===== config.mk =====
export PLATFORM = asap7
export DESIGN_NAME = cp0_exc_ctrl
export DESIGN_NICKNAME = d
export VERILOG_FILES = /design/src/rtl/cp0_exc_ctrl_pkg.sv /design/src/rtl/cp0_exc_ctrl_stage_slot.sv /design/src/rtl/cp0_exc_ctrl.sv
export SDC_FILE = /design/constraint.sdc
export NUM_CORES = 1
export LEC_CHECK = 0
export CAP_MARGIN = 40
export CORE_MARGIN = 0.5
export CORE_UTILIZATION = 25
export CORNER = TC
export DETAILED_ROUTE_END_ITERATION = 10
export DONT_BUFFER_PORTS = 1
export PLACE_DENSITY = 0.46
export SYNTH_ARGS = -nofsm -noshare
export SYNTH_HDL_FRONTEND = slang
export SYNTH_SLANG_ARGS = --single-unit
export TNS_END_PERCENT = 30

===== constraint.sdc =====
# times in ps, capacitances in fF
create_clock -name clk -period 390 [get_ports clk]
set_input_delay 78 -clock clk [delete_from_list [all_inputs] [get_ports clk]]
set_output_delay 78 -clock clk [all_outputs]
set_load 1 [all_outputs]

===== src/rtl/cp0_exc_ctrl_pkg.sv =====
// Shared definitions for the CP0 exception sequencer: ExcCode values, NPC select
// encodings, sequencer state and the oldest-fault merge rule.
package cp0_exc_ctrl_pkg;

  localparam logic [4:0] EXC_INT     = 5'd0;
  localparam logic [4:0] EXC_ADEL    = 5'd4;
  localparam logic [4:0] EXC_ADES    = 5'd5;
  localparam logic [4:0] EXC_SYSCALL = 5'd8;
  localparam logic [4:0] EXC_RI      = 5'd10;
  localparam logic [4:0] EXC_OV      = 5'd12;

  localparam logic [1:0] NPC_NORMAL  = 2'd0;
  localparam logic [1:0] NPC_HANDLER = 2'd1;
  localparam logic [1:0] NPC_EPC     = 2'd2;

  localparam logic [31:0] DEF_HANDLER_PC = 32'h0000_4180;
  localparam logic [31:0] DEF_RESET_PC   = 32'h0000_3000;

  typedef enum logic {
    RUN  = 1'b0,
    TRAP = 1'b1
  } exc_state_e;

  // A code already carried by an instruction came from an earlier stage, so it wins.
  function automatic logic [4:0] oldestExc(input logic [4:0] carried,
                                           input logic [4:0] detected);
    return (carried != EXC_INT) ? carried : detected;
  endfunction

endpackage


===== src/rtl/cp0_exc_ctrl_stage_slot.sv =====
// One pipeline slot of exception state (pc/bd/exc) with hold, bubble insertion,
// oldest-fault merge and flush-clear.
module exc_stage_slot
  import cp0_exc_ctrl_pkg::*;
#(
  parameter logic [31:0] RESET_PC   = DEF_RESET_PC,
  parameter logic [31:0] HANDLER_PC = DEF_HANDLER_PC
) (
  input  logic        clk,
  input  logic        reset,
  input  logic        clear_i,
  input  logic        hold_i,
  input  logic        bubble_i,
  input  logic [31:0] pc_i,
  input  logic        bd_i,
  input  logic [4:0]  exc_old_i,
  input  logic [4:0]  exc_new_i,
  output logic [31:0] pc_o,
  output logic        bd_o,
  output logic [4:0]  exc_o
);

  logic [31:0] pc_q, pc_d;
  logic        bd_q, bd_d;
  logic [4:0]  exc_q, exc_d;

  // Clear beats hold: a flush must empty the slot even while stalled.
  always_comb begin
    pc_d  = pc_q;
    bd_d  = bd_q;
    exc_d = exc_q;
    if (clear_i) begin
      pc_d  = HANDLER_PC;
      bd_d  = 1'b0;
      exc_d = EXC_INT;
    end else if (!hold_i) begin
      pc_d  = pc_i;
      bd_d  = bd_i;
      exc_d = bubble_i ? EXC_INT : oldestExc(exc_old_i, exc_new_i);
    end
  end

  always_ff @(posedge clk or negedge reset) begin
    if (!reset) begin
      pc_q  <= RESET_PC;
      bd_q  <= 1'b0;
      exc_q <= EXC_INT;
    end else begin
      pc_q  <= pc_d;
      bd_q  <= bd_d;
      exc_q <= exc_d;
    end
  end

  assign pc_o  = pc_q;
  assign bd_o  = bd_q;
  assign exc_o = exc_q;

endmodule


===== src/rtl/cp0_exc_ctrl.sv =====
// Exception/interrupt sequencer: carries the oldest fault from F to M, presents it
// to CP0, and turns IntReq / eret into EXL control, a flush and an NPC redirect.
module cp0_exc_ctrl
  import cp0_exc_ctrl_pkg::*;
#(
  parameter logic [31:0] HANDLER_PC = DEF_HANDLER_PC,
  parameter logic [31:0] RESET_PC   = DEF_RESET_PC
) (
  input  logic        clk,
  input  logic        reset,
  input  logic        stall,
  input  logic [31:0] pc_f,
  input  logic        bd_f,
  input  logic [4:0]  exc_f,
  input  logic [4:0]  exc_d,
  input  logic [4:0]  exc_e,
  input  logic [4:0]  exc_m,
  input  logic        eret_m,
  input  logic        int_req,
  output logic [31:0] cp0_pc,
  output logic        cp0_bd,
  output logic [4:0]  cp0_exc,
  output logic        exl_set,
  output logic        exl_clr,
  output logic        flush,
  output logic [1:0]  npc_sel
);

  exc_state_e state_q, state_d;

  logic        excEn;
  logic        takeTrap, takeEret;
  logic [4:0]  excF, excD, excE, excM;
  logic [31:0] dPc, ePc, mPc;
  logic        dBd, eBd, mBd;
  logic [4:0]  dExc, eExc, mExc;

  // Stage faults and eret only count in RUN; reset also silences the trap port.
  assign excEn    = reset && (state_q == RUN);
  assign excF     = excEn ? exc_f : EXC_INT;
  assign excD     = excEn ? exc_d : EXC_INT;
  assign excE     = excEn ? exc_e : EXC_INT;
  assign excM     = excEn ? exc_m : EXC_INT;
  assign takeTrap = excEn && int_req;
  assign takeEret = excEn && eret_m && !int_req;

  always_comb begin
    state_d = state_q;
    exl_set = 1'b0;
    exl_clr = 1'b0;
    flush   = 1'b0;
    npc_sel = NPC_NORMAL;
    case (state_q)
      RUN: begin
        if (takeTrap) begin
          exl_set = 1'b1;
          flush   = 1'b1;
          npc_sel = NPC_HANDLER;
          state_d = TRAP;
        end else if (takeEret) begin
          exl_clr = 1'b1;
          flush   = 1'b1;
          npc_sel = NPC_EPC;
          state_d = TRAP;
        end
      end
      TRAP:    state_d = RUN;
      default: state_d = RUN;
    endcase
  end

  always_ff @(posedge clk or negedge reset) begin
    if (!reset) begin
      state_q <= RUN;
    end else begin
      state_q <= state_d;
    end
  end

  exc_stage_slot #(.RESET_PC(RESET_PC), .HANDLER_PC(HANDLER_PC)) u_slot_d (
    .clk       (clk),
    .reset     (reset),
    .clear_i   (flush),
    .hold_i    (stall),
    .bubble_i  (1'b0),
    .pc_i      (pc_f),
    .bd_i      (bd_f),
    .exc_old_i (EXC_INT),
    .exc_new_i (excF),
    .pc_o      (dPc),
    .bd_o      (dBd),
    .exc_o     (dExc)
  );

  // A stalled D slot feeds E a bubble that still carries its pc/bd for EPC.
  exc_stage_slot #(.RESET_PC(RESET_PC), .HANDLER_PC(HANDLER_PC)) u_slot_e (
    .clk       (clk),
    .reset     (reset),
    .clear_i   (flush),
    .hold_i    (1'b0),
    .bubble_i  (stall),
    .pc_i      (dPc),
    .bd_i      (dBd),
    .exc_old_i (dExc),
    .exc_new_i (excD),
    .pc_o      (ePc),
    .bd_o      (eBd),
    .exc_o     (eExc)
  );

  exc_stage_slot #(.RESET_PC(RESET_PC), .HANDLER_PC(HANDLER_PC)) u_slot_m (
    .clk       (clk),
    .reset     (reset),
    .clear_i   (flush),
    .hold_i    (1'b0),
    .bubble_i  (1'b0),
    .pc_i      (ePc),
    .bd_i      (eBd),
    .exc_old_i (eExc),
    .exc_new_i (excE),
    .pc_o      (mPc),
    .bd_o      (mBd),
    .exc_o     (mExc)
  );

  assign cp0_pc  = mPc;
  assign cp0_bd  = mBd;
  assign cp0_exc = oldestExc(mExc, excM);

endmodule

After elaboration in Yosys (flattened, before gate mapping)
Index checks and enable logic that the tools add are counted.
W data, S select, Z words.
{"block": "word_totals", "ff_bits": 115, "input_bits": 58}
{"block": "classes", "n_eq_ne": 1, "reduce_logical": 8, "muxes": 31, "bitwise": 1}
{"operator": "$mux W32", "n": 4}
{"operator": "$mux W5", "n": 12}
{"operator": "$reduce_bool A5 Y1", "n": 3}
{"operator": "$mux W1", "n": 11}
{"operator": "$mux W2", "n": 3}
{"operator": "$logic_and A1 B1 Y1", "n": 4}
{"operator": "$ne A2 B1 Y1 const B", "n": 1}
{"operator": "$pmux W1 S2", "n": 1}
{"operator": "$logic_not A1 Y1", "n": 1}
{"operator": "$not A1 Y1", "n": 1}

Depth between registers and ports, before layout
Gate-level depths: netlist of run 1.
{"block": "logic_depth", "depth_word": 8, "ltp_mapped": 6, "mapped_depth_nobuf": 5}

By module
A second synthesis of run 1 with hierarchy kept.
{"block": "unflattened", "cells_unflattened": 680, "area_unflattened_um2": 88.384}
{"module": "exc_stage_slot", "n_inst": 3, "area_per_inst_um2": 28.008, "seq_area_each_um2": 14.405, "cells_per_inst": 211}
{"module": "cp0_exc_ctrl", "n_inst": 1, "area_per_inst_um2": 4.359, "seq_area_each_um2": 0.379, "cells_per_inst": 47}

Least setup slack after synthesis of run 1
No wires, ideal clock.
{"block": "synth_timing", "kind": "input to output", "startpoint": "input reset", "endpoint": "output flush", "path_slack_ps": 133.2, "cell_stages": 5, "arrival_time_ps": 178.8, "path_buffers": 2, "path_cell_list": "AND2x4 OAI21x1 INVx2 BUFx6f BUFx12f"}
{"block": "synth_between", "elab_chain_cells": 6, "elab_cells_between_ends": 7, "cone_classes": "3 x mux; 4 x reduce/logical"}
{"element": "start: declaration", "line": "cp0_exc_ctrl.sv:10", "rtl": "input logic reset,"}
{"element": "$logic_and A1 B1 Y1 (*)", "line": "cp0_exc_ctrl.sv:39", "rtl": "assign excEn = reset && (state_q == RUN);"}
{"element": "$logic_and A1 B1 Y1 (2 in series)", "line": "cp0_exc_ctrl.sv:45", "rtl": "assign takeEret = excEn && eret_m && !int_req;"}
{"element": "$mux W1", "line": "cp0_exc_ctrl.sv:60", "rtl": "end else if (takeEret) begin"}
{"element": "$mux W1 (*)", "line": "cp0_exc_ctrl.sv:55", "rtl": "if (takeTrap) begin"}
{"element": "$mux W1 (*)", "line": "cp0_exc_ctrl.sv:53", "rtl": "case (state_q)"}
{"element": "end: declaration", "line": "cp0_exc_ctrl.sv:25", "rtl": "output logic flush,"}
Every way passes the cells marked *; elsewhere a longest branch is shown, timed or not.

Worst setup path in the final report of run 1
{"block": "layout_timing", "startpoint": "register state_q", "endpoint": "output cp0_exc[3]"}
{"block": "layout_between", "elab_chain_cells": 4}
{"element": "start: declaration", "line": "cp0_exc_ctrl.sv:29", "rtl": "exc_state_e state_q, state_d;"}
{"element": "start signal: assignment", "line": "cp0_exc_ctrl.sv:76", "rtl": "state_q <= state_d;"}
{"element": "$not A1 Y1"}
{"element": "$logic_and A1 B1 Y1", "line": "cp0_exc_ctrl.sv:39"}
{"element": "$mux W5", "line": "cp0_exc_ctrl.sv:43", "rtl": "assign excM = excEn ? exc_m : EXC_INT;"}
{"element": "$mux W5", "line": "cp0_exc_ctrl_pkg.sv:27", "rtl": "return (carried != EXC_INT) ? carried : detected;"}
{"element": "end: declaration", "line": "cp0_exc_ctrl.sv:22", "rtl": "output logic [4:0] cp0_exc,"}
Every way passes these cells.

==> flow_summary.json, run 1 <==
{
  "grt_setup_unrepaired": "false",
  "critical_path_arrival_ps": 249,
  "post_synth_instance_area_um2": 70.8,
  "ys_seq_area_frac": 0.616,
  "slew_violations": 0,
  "clockBufferDepth": 2,
  "cpMaxStageDelayCell": "DFFASRHQNx1",
  "initial_core_util": 0.252,
  "setup_viol": 0,
  "grtUsageTotal": 0.0483,
  "clk_pin_slew_ps": 15,
  "hold_path_class": "input pin to flop",
  "synth_top_area_cell": "DFFASRHQNx1",
  "ant_nets": 0,
  "synthFlopType": "DFFASRHQNx1",
  "dieHeight_um": 17.8,
  "post-dp-hpwl_um": 760,
  "max_freq_mhz": 3060,
  "crit_fanout": 5,
  "cts_made_buffers": 17,
  "cts_hold_buffers": 6,
  "gp_congestion": 0.520,
  "cts_setup_buffers": 0,
  "hold-worst-slack_ps": 7.04,
  "syn_inst": 393,
  "finClkSkew_ps": 5.55,
  "synthTopCellsByCount": "DFFASRHQNx1 (115), INVx1 (50), NOR2x2 (50)",
  "cts_tree": "built",
  "crit_path_max_incr_delay_ps": 72,
  "synth_compound_area_frac": 0.0779,
  "cp_data_required_time_ps": 312,
  "status": "completed",
  "clockPowerShare": 0.510,
  "synth_adder_area_share": 0,
  "slew_headroom": 0.336,
  "finalCriticalPeriod_ps": 327,
  "vias": 3701,
  "synth-xor-area-share": 0,
  "viasPerCell": 5.65,
  "synth_comb_area_leader": "simple AND/OR/NAND/NOR gates",
  "hold_violations": 0,
  "synth.most_common_cell": "DFFASRHQNx1",
  "fillers": 1263,
  "seq_power_share": 0.375,
  "io_buffers": 0,
  "synth-simple-area-share": 0.230,
  "async_flop_share": 1.00,
  "cts-root-buf": "BUFx4",
  "clock_sinks": 115,
  "sw_frac_of_total": 0.290,
  "cp-end-kind": "output pin",
  "switchingPower_w": 0.000231,
  "p_per_area_mw_per_mm2": 9590,
  "critPathBufInv": 0,
  "rows": 62,
  "ys_ff_latch": 115,
  "dieArea_um2": 318,
  "grt_max_degree": 116,
  "yosys-top-cells-area": "DFFASRHQNx1 (62%), NOR2x2 (10%), OA21x2 (5.5%), NOR2x1 (4.8%), AND2x2 (3.5%)",
  "grt_pass1_vias": 3701,
  "synth_top_area_share": 0.616,
  "crit_family": "flip-flops",
  "wire_per_inst_um": 1.81,
  "setup_tns_ps": 0,
  "diodes": 0,
  "globalRouteOverflowTotal": 0,
  "htreeDepth": 4,
  "syn_area_per_cell_um2": 0.180,
  "wl_um": 1190,
  "intPower_w": 0.000566,
  "ys_types": 24,
  "dr.pass1.iters": 3,
  "clkLatencyLatePin_ps": 83,
  "irDropWorstVdd_mv": 2.37,
  "max_slew.worst_pin.slew_ps": 213,
  "die_x_um": 17.8,
  "boundaryPins": 101,
  "drv_cap": 0,
  "drive_above_1_share": 0.320,
  "finalCritPeriodShare": 0.839,
  "yosys_warnings": 1,
  "grt_pass1_wl_um": 1880,
  "path_class": "flop to output pin",
  "path_cells": "AND2x4 > AND3x1 > AO21x1",
  "core_um2": 280,
  "cellLeakagePower_nw": 48.8,
  "drt_iter0_markers": 76,
  "power_w": 0.000796,
  "drc": 0,
  "area_delta_synth_final_pct": 17.4,
  "critPathLaunchType": "flop",
  "pwr-share-comb": 0.115,
  "nets": 576
}
## power groups by stage
stage | logic, W | registers [W] | clock network, W
after floorplan | 0.0000860 | 0.000302 | 0
after global placement | 0.0000836 | 0.000304 | 0
after detailed placement | 0.0000839 | 0.000304 | 0
after CTS | 0.0000923 | 0.000299 | 0.000413
after global routing | 0.0000980 | 0.000300 | 0.000424
final | 0.0000916 | 0.000299 | 0.000406
## state kept, by name, summed over array words and instances, names as in the netlist
signal,count
u_slot_e.bd_o,1
state_q,1
u_slot_d.bd_o,1
u_slot_m.bd_o,1
u_slot_m.exc_o,5
u_slot_d.exc_o,5
u_slot_e.pc_o,32
u_slot_e.exc_o,5
u_slot_m.pc_o,32
u_slot_d.pc_o,32
## through the flow
stage	area, um^2	std cells	util	setup WS, ps
5_1_grt	83.1	655	0.296	51.3
3_5_place_dp	77.0	615	0.275	94.5
4_1_cts	82.9	653	0.296	59.6
6_report	83.1	655	0.296	62.8
3_3_place_gp	77.0	615	0.275	99.1
2_1_floorplan	75.7	507	-	133
## routing by layer
metal	wire length (um)	up-vias	global-route usage
M1	-	1351	-
M7	0	-	0
M3	571	176	0.0906
M4	93	92	0.0266
M2	450	2082	0.0995
M5	71	0	0.0232
M6	0	0	0
## path summary, 6_finish.rpt
path / from / end / slack [ps] / cells after the start
max: state_q / cp0_exc[3] / 63 / 3
min: stall / u_slot_d.exc_o[0] / 7 / 1
max reg2reg: state_q / u_slot_d.pc_o[18] / 125 / 4
min reg2reg: u_slot_e.pc_o[14] / u_slot_m.pc_o[14] / 47 / 1
max in group asynchronous: reset / u_slot_m.pc_o[13] / 258 / 2
min in group asynchronous: reset / u_slot_m.pc_o[6] / 15 / 2
## cells by family (layout without fill, tap and decap cells)
family,count (synthesis),count (layout)
AO/OA/AOI/OAI,54,54
AND/OR/NAND/NOR,149,149
buffers and inverters,74,98
flip-flops,115,115
other,1,115
## layout by cell type, fill, tap and decap left out, drive strengths merged
master and instances:
DFFASRHQN 115, AND5 4, BUF 38, AO21 8, AND3 3, AO32 5
NOR2 89, OR2 3, TIEHI 115, OA21 38, INV 60, OA211 2
OAI21 1, NAND2 11, AND2 29, AND4 10
## cell type report
cell class,instances,area [um^2],share of cell area
clock buffers,24,4.58,0.0551
well taps,124,3.62,0.0435
flip-flops and latches,115,43.6,0.525
tie cells,115,5.03,0.0606
clock inverters,8,0.773,0.00930
multi-input cells,203,21.8,0.262
repair buffers,14,1.33,0.0160
inverters,52,2.36,0.0284
Note: power is estimated with default switching activity, not from simulation.
==> run 2, diff against run 1 <==
- PLACE_DENSITY: 0.46 -> 0.47
- clock period: 390 -> 290 ps (I/O delays scaled with it)
==> flow_summary.json, run 2 (synthesis results as in run 1) <==
{
  "diodes": 0,
  "boundaryPins": 101,
  "irDropWorstVdd_mv": 3.10,
  "dp_slack_ps": 44.6,
  "pwr-share-comb": 0.131,
  "grt_pass1_wl_um": 1950,
  "sw_frac_of_total": 0.270,
  "initial_core_util": 0.252,
  "cts_made_buffers": 17,
  "hold-worst-slack_ps": 4.60,
  "cellLeakagePower_nw": 53.2,
  "max_freq_mhz": 3480,
  "critPathLaunchType": "flop",
  "rows": 62,
  "p_per_area_mw_per_mm2": 12200,
  "cts_tree": "built",
  "path_cells": "AND4x1 > AND3x4 > AO21x1",
  "m2_length_um": 504,
  "gp_congestion": 0.514,
  "die_x_um": 17.8,
  "clk_pin_slew_ps": 14,
  "max_slew.worst_pin.slew_ps": 221,
  "hold_path_class": "input pin to asynchronous set/reset pin",
  "grt_setup_unrepaired": "true",
  "dieHeight_um": 17.8,
  "placed_cells": 617,
  "grt_pass1_vias": 3869,
  "vias": 3885,
  "clockBufferDepth": 2,
  "critical_path_arrival_ps": 229,
  "htreeDepth": 4,
  "finalCritPeriodShare": 0.991,
  "layout_common_cells": "DFFASRHQNx1 (115), TIEHIx1 (115), BUFx2 (62)",
  "finClkSkew_ps": 4.75,
  "clockPowerShare": 0.491,
  "hold_violations": 0,
  "switchingPower_w": 0.000288,
  "slew_violations": 0,
  "final_cell_count_no_fill": 708,
  "clock_sinks": 115,
  "grt_max_degree": 116,
  "grtUsageTotal": 0.0497,
  "finalCriticalPeriod_ps": 287,
  "clkLatencyLatePin_ps": 82,
  "top_layer_used": "M5",
  "cp-end-kind": "output pin",
  "seq_area_um2": 43.6,
  "cpMaxStageDelayCell": "DFFASRHQNx1",
  "nets": 631,
  "ant_nets": 0,
  "status": "completed",
  "wire_per_inst_um": 1.70,
  "slew_headroom": 0.310,
  "crit_path_max_incr_delay_ps": 59,
  "wl_m3_um": 574,
  "fillers": 1284,
  "cts-root-buf": "BUFx4",
  "power_w": 0.00106,
  "cp_data_required_time_ps": 232,
  "setup_tns_ps": 0,
  "dr.pass1.iters": 4,
  "dieArea_um2": 318,
  "setup_viol": 0,
  "drc": 0,
  "wl_um": 1210,
  "core_um2": 280,
  "drt_iter0_markers": 77,
  "multi_input_area_um2": 21.9,
  "crit_fanout": 5,
  "seq_power_share": 0.378,
  "intPower_w": 0.000776,
  "area_delta_synth_final_pct": 23.1,
  "io_buffers": 0,
  "wl_m4_um": 66,
  "post-dp-hpwl_um": 759,
  "globalRouteOverflowTotal": 0,
  "worst_slack_ps": 2.71,
  "viasPerCell": 5.49,
  "drive_above_1_share": 0.384,
  "drv_cap": 0,
  "path_class": "flop to output pin"
}
[run 2: changes by cell type in the layout (fill, tap and decap cells not counted), moves of 2 or more]
cell,change
BUFx2,+54
BUFx6f,+3
BUFx3,+2
INVx4,-4
INVx3,+2
INVx5,-3
[run 2: repair_timing]
| item | in CTS | in global routing |
|---|---|---|
| hold endpoints to repair | 163 | 2 |
| setup buffers | 2 | 1 |
| pin swaps | 6 | 3 |
| hold buffers | 56 | 2 |
| setup endpoints to repair | 6 | 6 |
[run 2: critical path, delay by kind of cell (launching register included)]
family | cells | cell delay (ps)
DFF | 1 | 59
AOI/OAI and AO/OA | 1 | 21
and+or+nand+nor | 2 | 67
[run 2: power by group through the flow]
stage | logic (W) | registers (W) | clock network, W
6_report | 0.000140 | 0.000402 | 0.000522
5_1_grt | 0.000149 | 0.000404 | 0.000549
4_1_cts | 0.000140 | 0.000402 | 0.000534
3_5_place_dp | 0.000115 | 0.000409 | 0
3_3_place_gp | 0.000114 | 0.000409 | 0
2_1_floorplan | 0.000116 | 0.000407 | 0
[run 2: per-stage QoR]
| step | area (um^2) | util |
|---|---|---|
| 2_1_floorplan | 75.7 | - |
| 3_3_place_gp | 77.4 | 0.276 |
| 3_5_place_dp | 77.4 | 0.276 |
| 4_1_cts | 86.9 | 0.310 |
| 5_1_grt | 87.1 | 0.311 |
| 6_report | 87.1 | 0.311 |
[run 2: path summary, 6_finish.rpt]
path | slack (ps) | depth (start not counted) | to | startpoint
setup / recovery | 3 | 3 | cp0_exc[2] | u_slot_m.exc_o[1]
hold / removal | 5 | 2 | u_slot_d.pc_o[10] | reset
setup reg to reg | 46 | 6 | u_slot_m.pc_o[13] | state_q
hold reg to reg | 50 | 1 | u_slot_m.pc_o[8] | u_slot_e.pc_o[8]
max in group asynchronous | 196 | 2 | u_slot_m.pc_o[12] | reset
min in group clk | 6 | 2 | u_slot_d.exc_o[0] | stall
[run 2: layout make-up]
| class | count | share of cell area |
|---|---|---|
| clock inverter | 2 | 0.00167 |
| timing repair buffer | 69 | 0.0641 |
| multi-input combinational | 203 | 0.251 |
| tap | 124 | 0.0415 |
| clock buffer | 28 | 0.0562 |
| sequential | 115 | 0.500 |
| inverter | 52 | 0.0271 |
| tie | 115 | 0.0577 |
[run 2: layer usage]
metal,track usage,vias up
M7,0,-
M6,0,0
M5,0.0241,0
M4,0.0177,85
M3,0.0922,183
M2,0.113,2158
M1,-,1459
==> run 3, diff against run 2 <==
- PLACE_DENSITY: 0.47 -> 0.46
- clock period: 290 -> 360 ps (I/O delays scaled with it)
==> flow_summary.json, run 3 (synthesis results as in run 1) <==
{
  "status": "complete, but fails checks",
  "violations": "negative hold slack",
  "boundaryPins": 101,
  "critical_path_arrival_ps": 251,
  "clkLatencyLatePin_ps": 84,
  "slew_violations": 0,
  "grt_max_degree": 116,
  "critPathBufInv": 0,
  "crit_family": "flip-flops",
  "setup_viol": 0,
  "drv_cap": 0,
  "die_x_um": 17.8,
  "rr_endpoint": "u_slot_d.pc_o[0]",
  "post-dp-hpwl_um": 770,
  "irDropWorstVdd_mv": 2.47,
  "max_slew.worst_pin.slew_ps": 206,
  "gp_congestion": 0.510,
  "r2r_slack_ps": 81,
  "drt_iter0_markers": 124,
  "core_um2": 280,
  "cp-endpoint": "cp0_exc[1]",
  "hold-worst-slack_ps": -2.62,
  "startpoint": "state_q",
  "clk_pin_slew_ps": 16,
  "area_delta_synth_final_pct": 18.7,
  "path_depth": 3,
  "setup_tns_ps": 0,
  "crit_fanout": 5,
  "cts_hold_buffers": 11,
  "vias": 3777,
  "rows": 62,
  "dieArea_um2": 318,
  "crit_path_max_incr_delay_ps": 72,
  "grt_setup_unrepaired": "false",
  "cellLeakagePower_nw": 49.9,
  "drive_above_1_share": 0.333,
  "diodes": 0,
  "initial_core_util": 0.252,
  "wire_per_inst_um": 1.83,
  "final_area_um2": 84.0,
  "reg2reg_from": "state_q",
  "viasPerCell": 5.68,
  "dr.pass1.iters": 2,
  "finalCritPeriodShare": 0.896,
  "ant_nets": 0,
  "cp-end-kind": "output pin",
  "hold_violations": 1,
  "worst-r2r-cell-count": 5,
  "critPathLaunchType": "flop",
  "cpMaxStageDelayCell": "DFFASRHQNx1",
  "dp_slack_ps": 74.1,
  "cts-root-buf": "BUFx4",
  "layout_common_cells": "DFFASRHQNx1 (115), TIEHIx1 (115), INVx1 (50), NOR2x2 (50), NOR2x1 (39)",
  "path_class": "flop to output pin",
  "slew_headroom": 0.355,
  "cts_tree": "built",
  "cts_setup_buffers": 0,
  "htreeDepth": 4,
  "grt_pass1_vias": 3833,
  "fillers": 1234,
  "path_cells": "AND2x4 > AND3x1 > AO21x1",
  "finClkSkew_ps": 6.94,
  "io_buffers": 0,
  "grtUsageTotal": 0.0499,
  "drc": 0,
  "power_w": 0.000864,
  "max_freq_mhz": 3100,
  "cts_made_buffers": 17,
  "hold_path_class": "input pin to asynchronous set/reset pin",
  "dieHeight_um": 17.8,
  "p_per_area_mw_per_mm2": 10300,
  "globalRouteOverflowTotal": 0,
  "cp_data_required_time_ps": 288,
  "grt_pass1_wl_um": 1950,
  "worst_slack_ps": 37.3,
  "finalCriticalPeriod_ps": 323,
  "place_area_um2": 77.3,
  "clockBufferDepth": 2,
  "wl_um": 1220,
  "clock_sinks": 115,
  "nets": 586
}
[run 3: changes by cell type in the layout (fill, tap and decap cells not counted), moves of 2 or more]
cell    delta
BUFx2     -47
BUFx6f     -2
BUFx8      -2
INVx5      +5
INVx6      +2
[run 3: metrics by stage]
stage / utilization / std cells
final: 0.300 / 665
after global routing: 0.300 / 665
after CTS: 0.298 / 660
after detailed placement: 0.276 / 617
after global placement: 0.276 / 617
after floorplan: - / 507
[run 3: how the worst min path moves through the flow]
stage                            from                 to  slack (ps)  depth (start not counted)
floorplan                       reset  u_slot_d.pc_o[12]          45                          0
global placement    u_slot_e.pc_o[14]  u_slot_m.pc_o[14]          51                          1
detailed placement   u_slot_e.pc_o[8]   u_slot_m.pc_o[8]          51                          1
CTS                          pc_f[31]  u_slot_d.pc_o[31]         0.7                          1
global route                    reset   u_slot_e.pc_o[6]           1                          1
finish                          reset  u_slot_d.pc_o[15]          -3                          1
[run 3: worst reg2reg max path, stage by stage, from the launching register on]
cell	delay, ps
DFFASRHQNx1	74
AND2x4	33
OAI21x1	15
BUFx3	67
OA211x2	52
BUFx2	18
[run 3: routing by layer]
| layer | track usage | wire length [um] |
|---|---|---|
| M7 | 0 | 0 |
| M3 | 0.0976 | 594 |
| M6 | 0 | 0 |
| M4 | 0.0263 | 96 |
| M2 | 0.102 | 467 |
| M5 | 0.0201 | 57 |
[run 3: report_power, final]
part	switching, W	internal, W
sequential	0.0000230	0.000301
combinational	0.0000593	0.0000431
clock	0.000180	0.000258
[run 3: final cells by class]
cell class | count | area, um^2 | share of cell area
Clock buffer | 21 | 4.18 | 0.0498
Clock inverter | 11 | 1.30 | 0.0154
Inverter | 52 | 2.36 | 0.0281
Multi-Input combinational cell | 203 | 21.8 | 0.259
Sequential cell | 115 | 43.6 | 0.519
Tap cell | 124 | 3.62 | 0.0430
Tie cell | 115 | 5.03 | 0.0599
Timing Repair Buffer | 24 | 2.14 | 0.0255
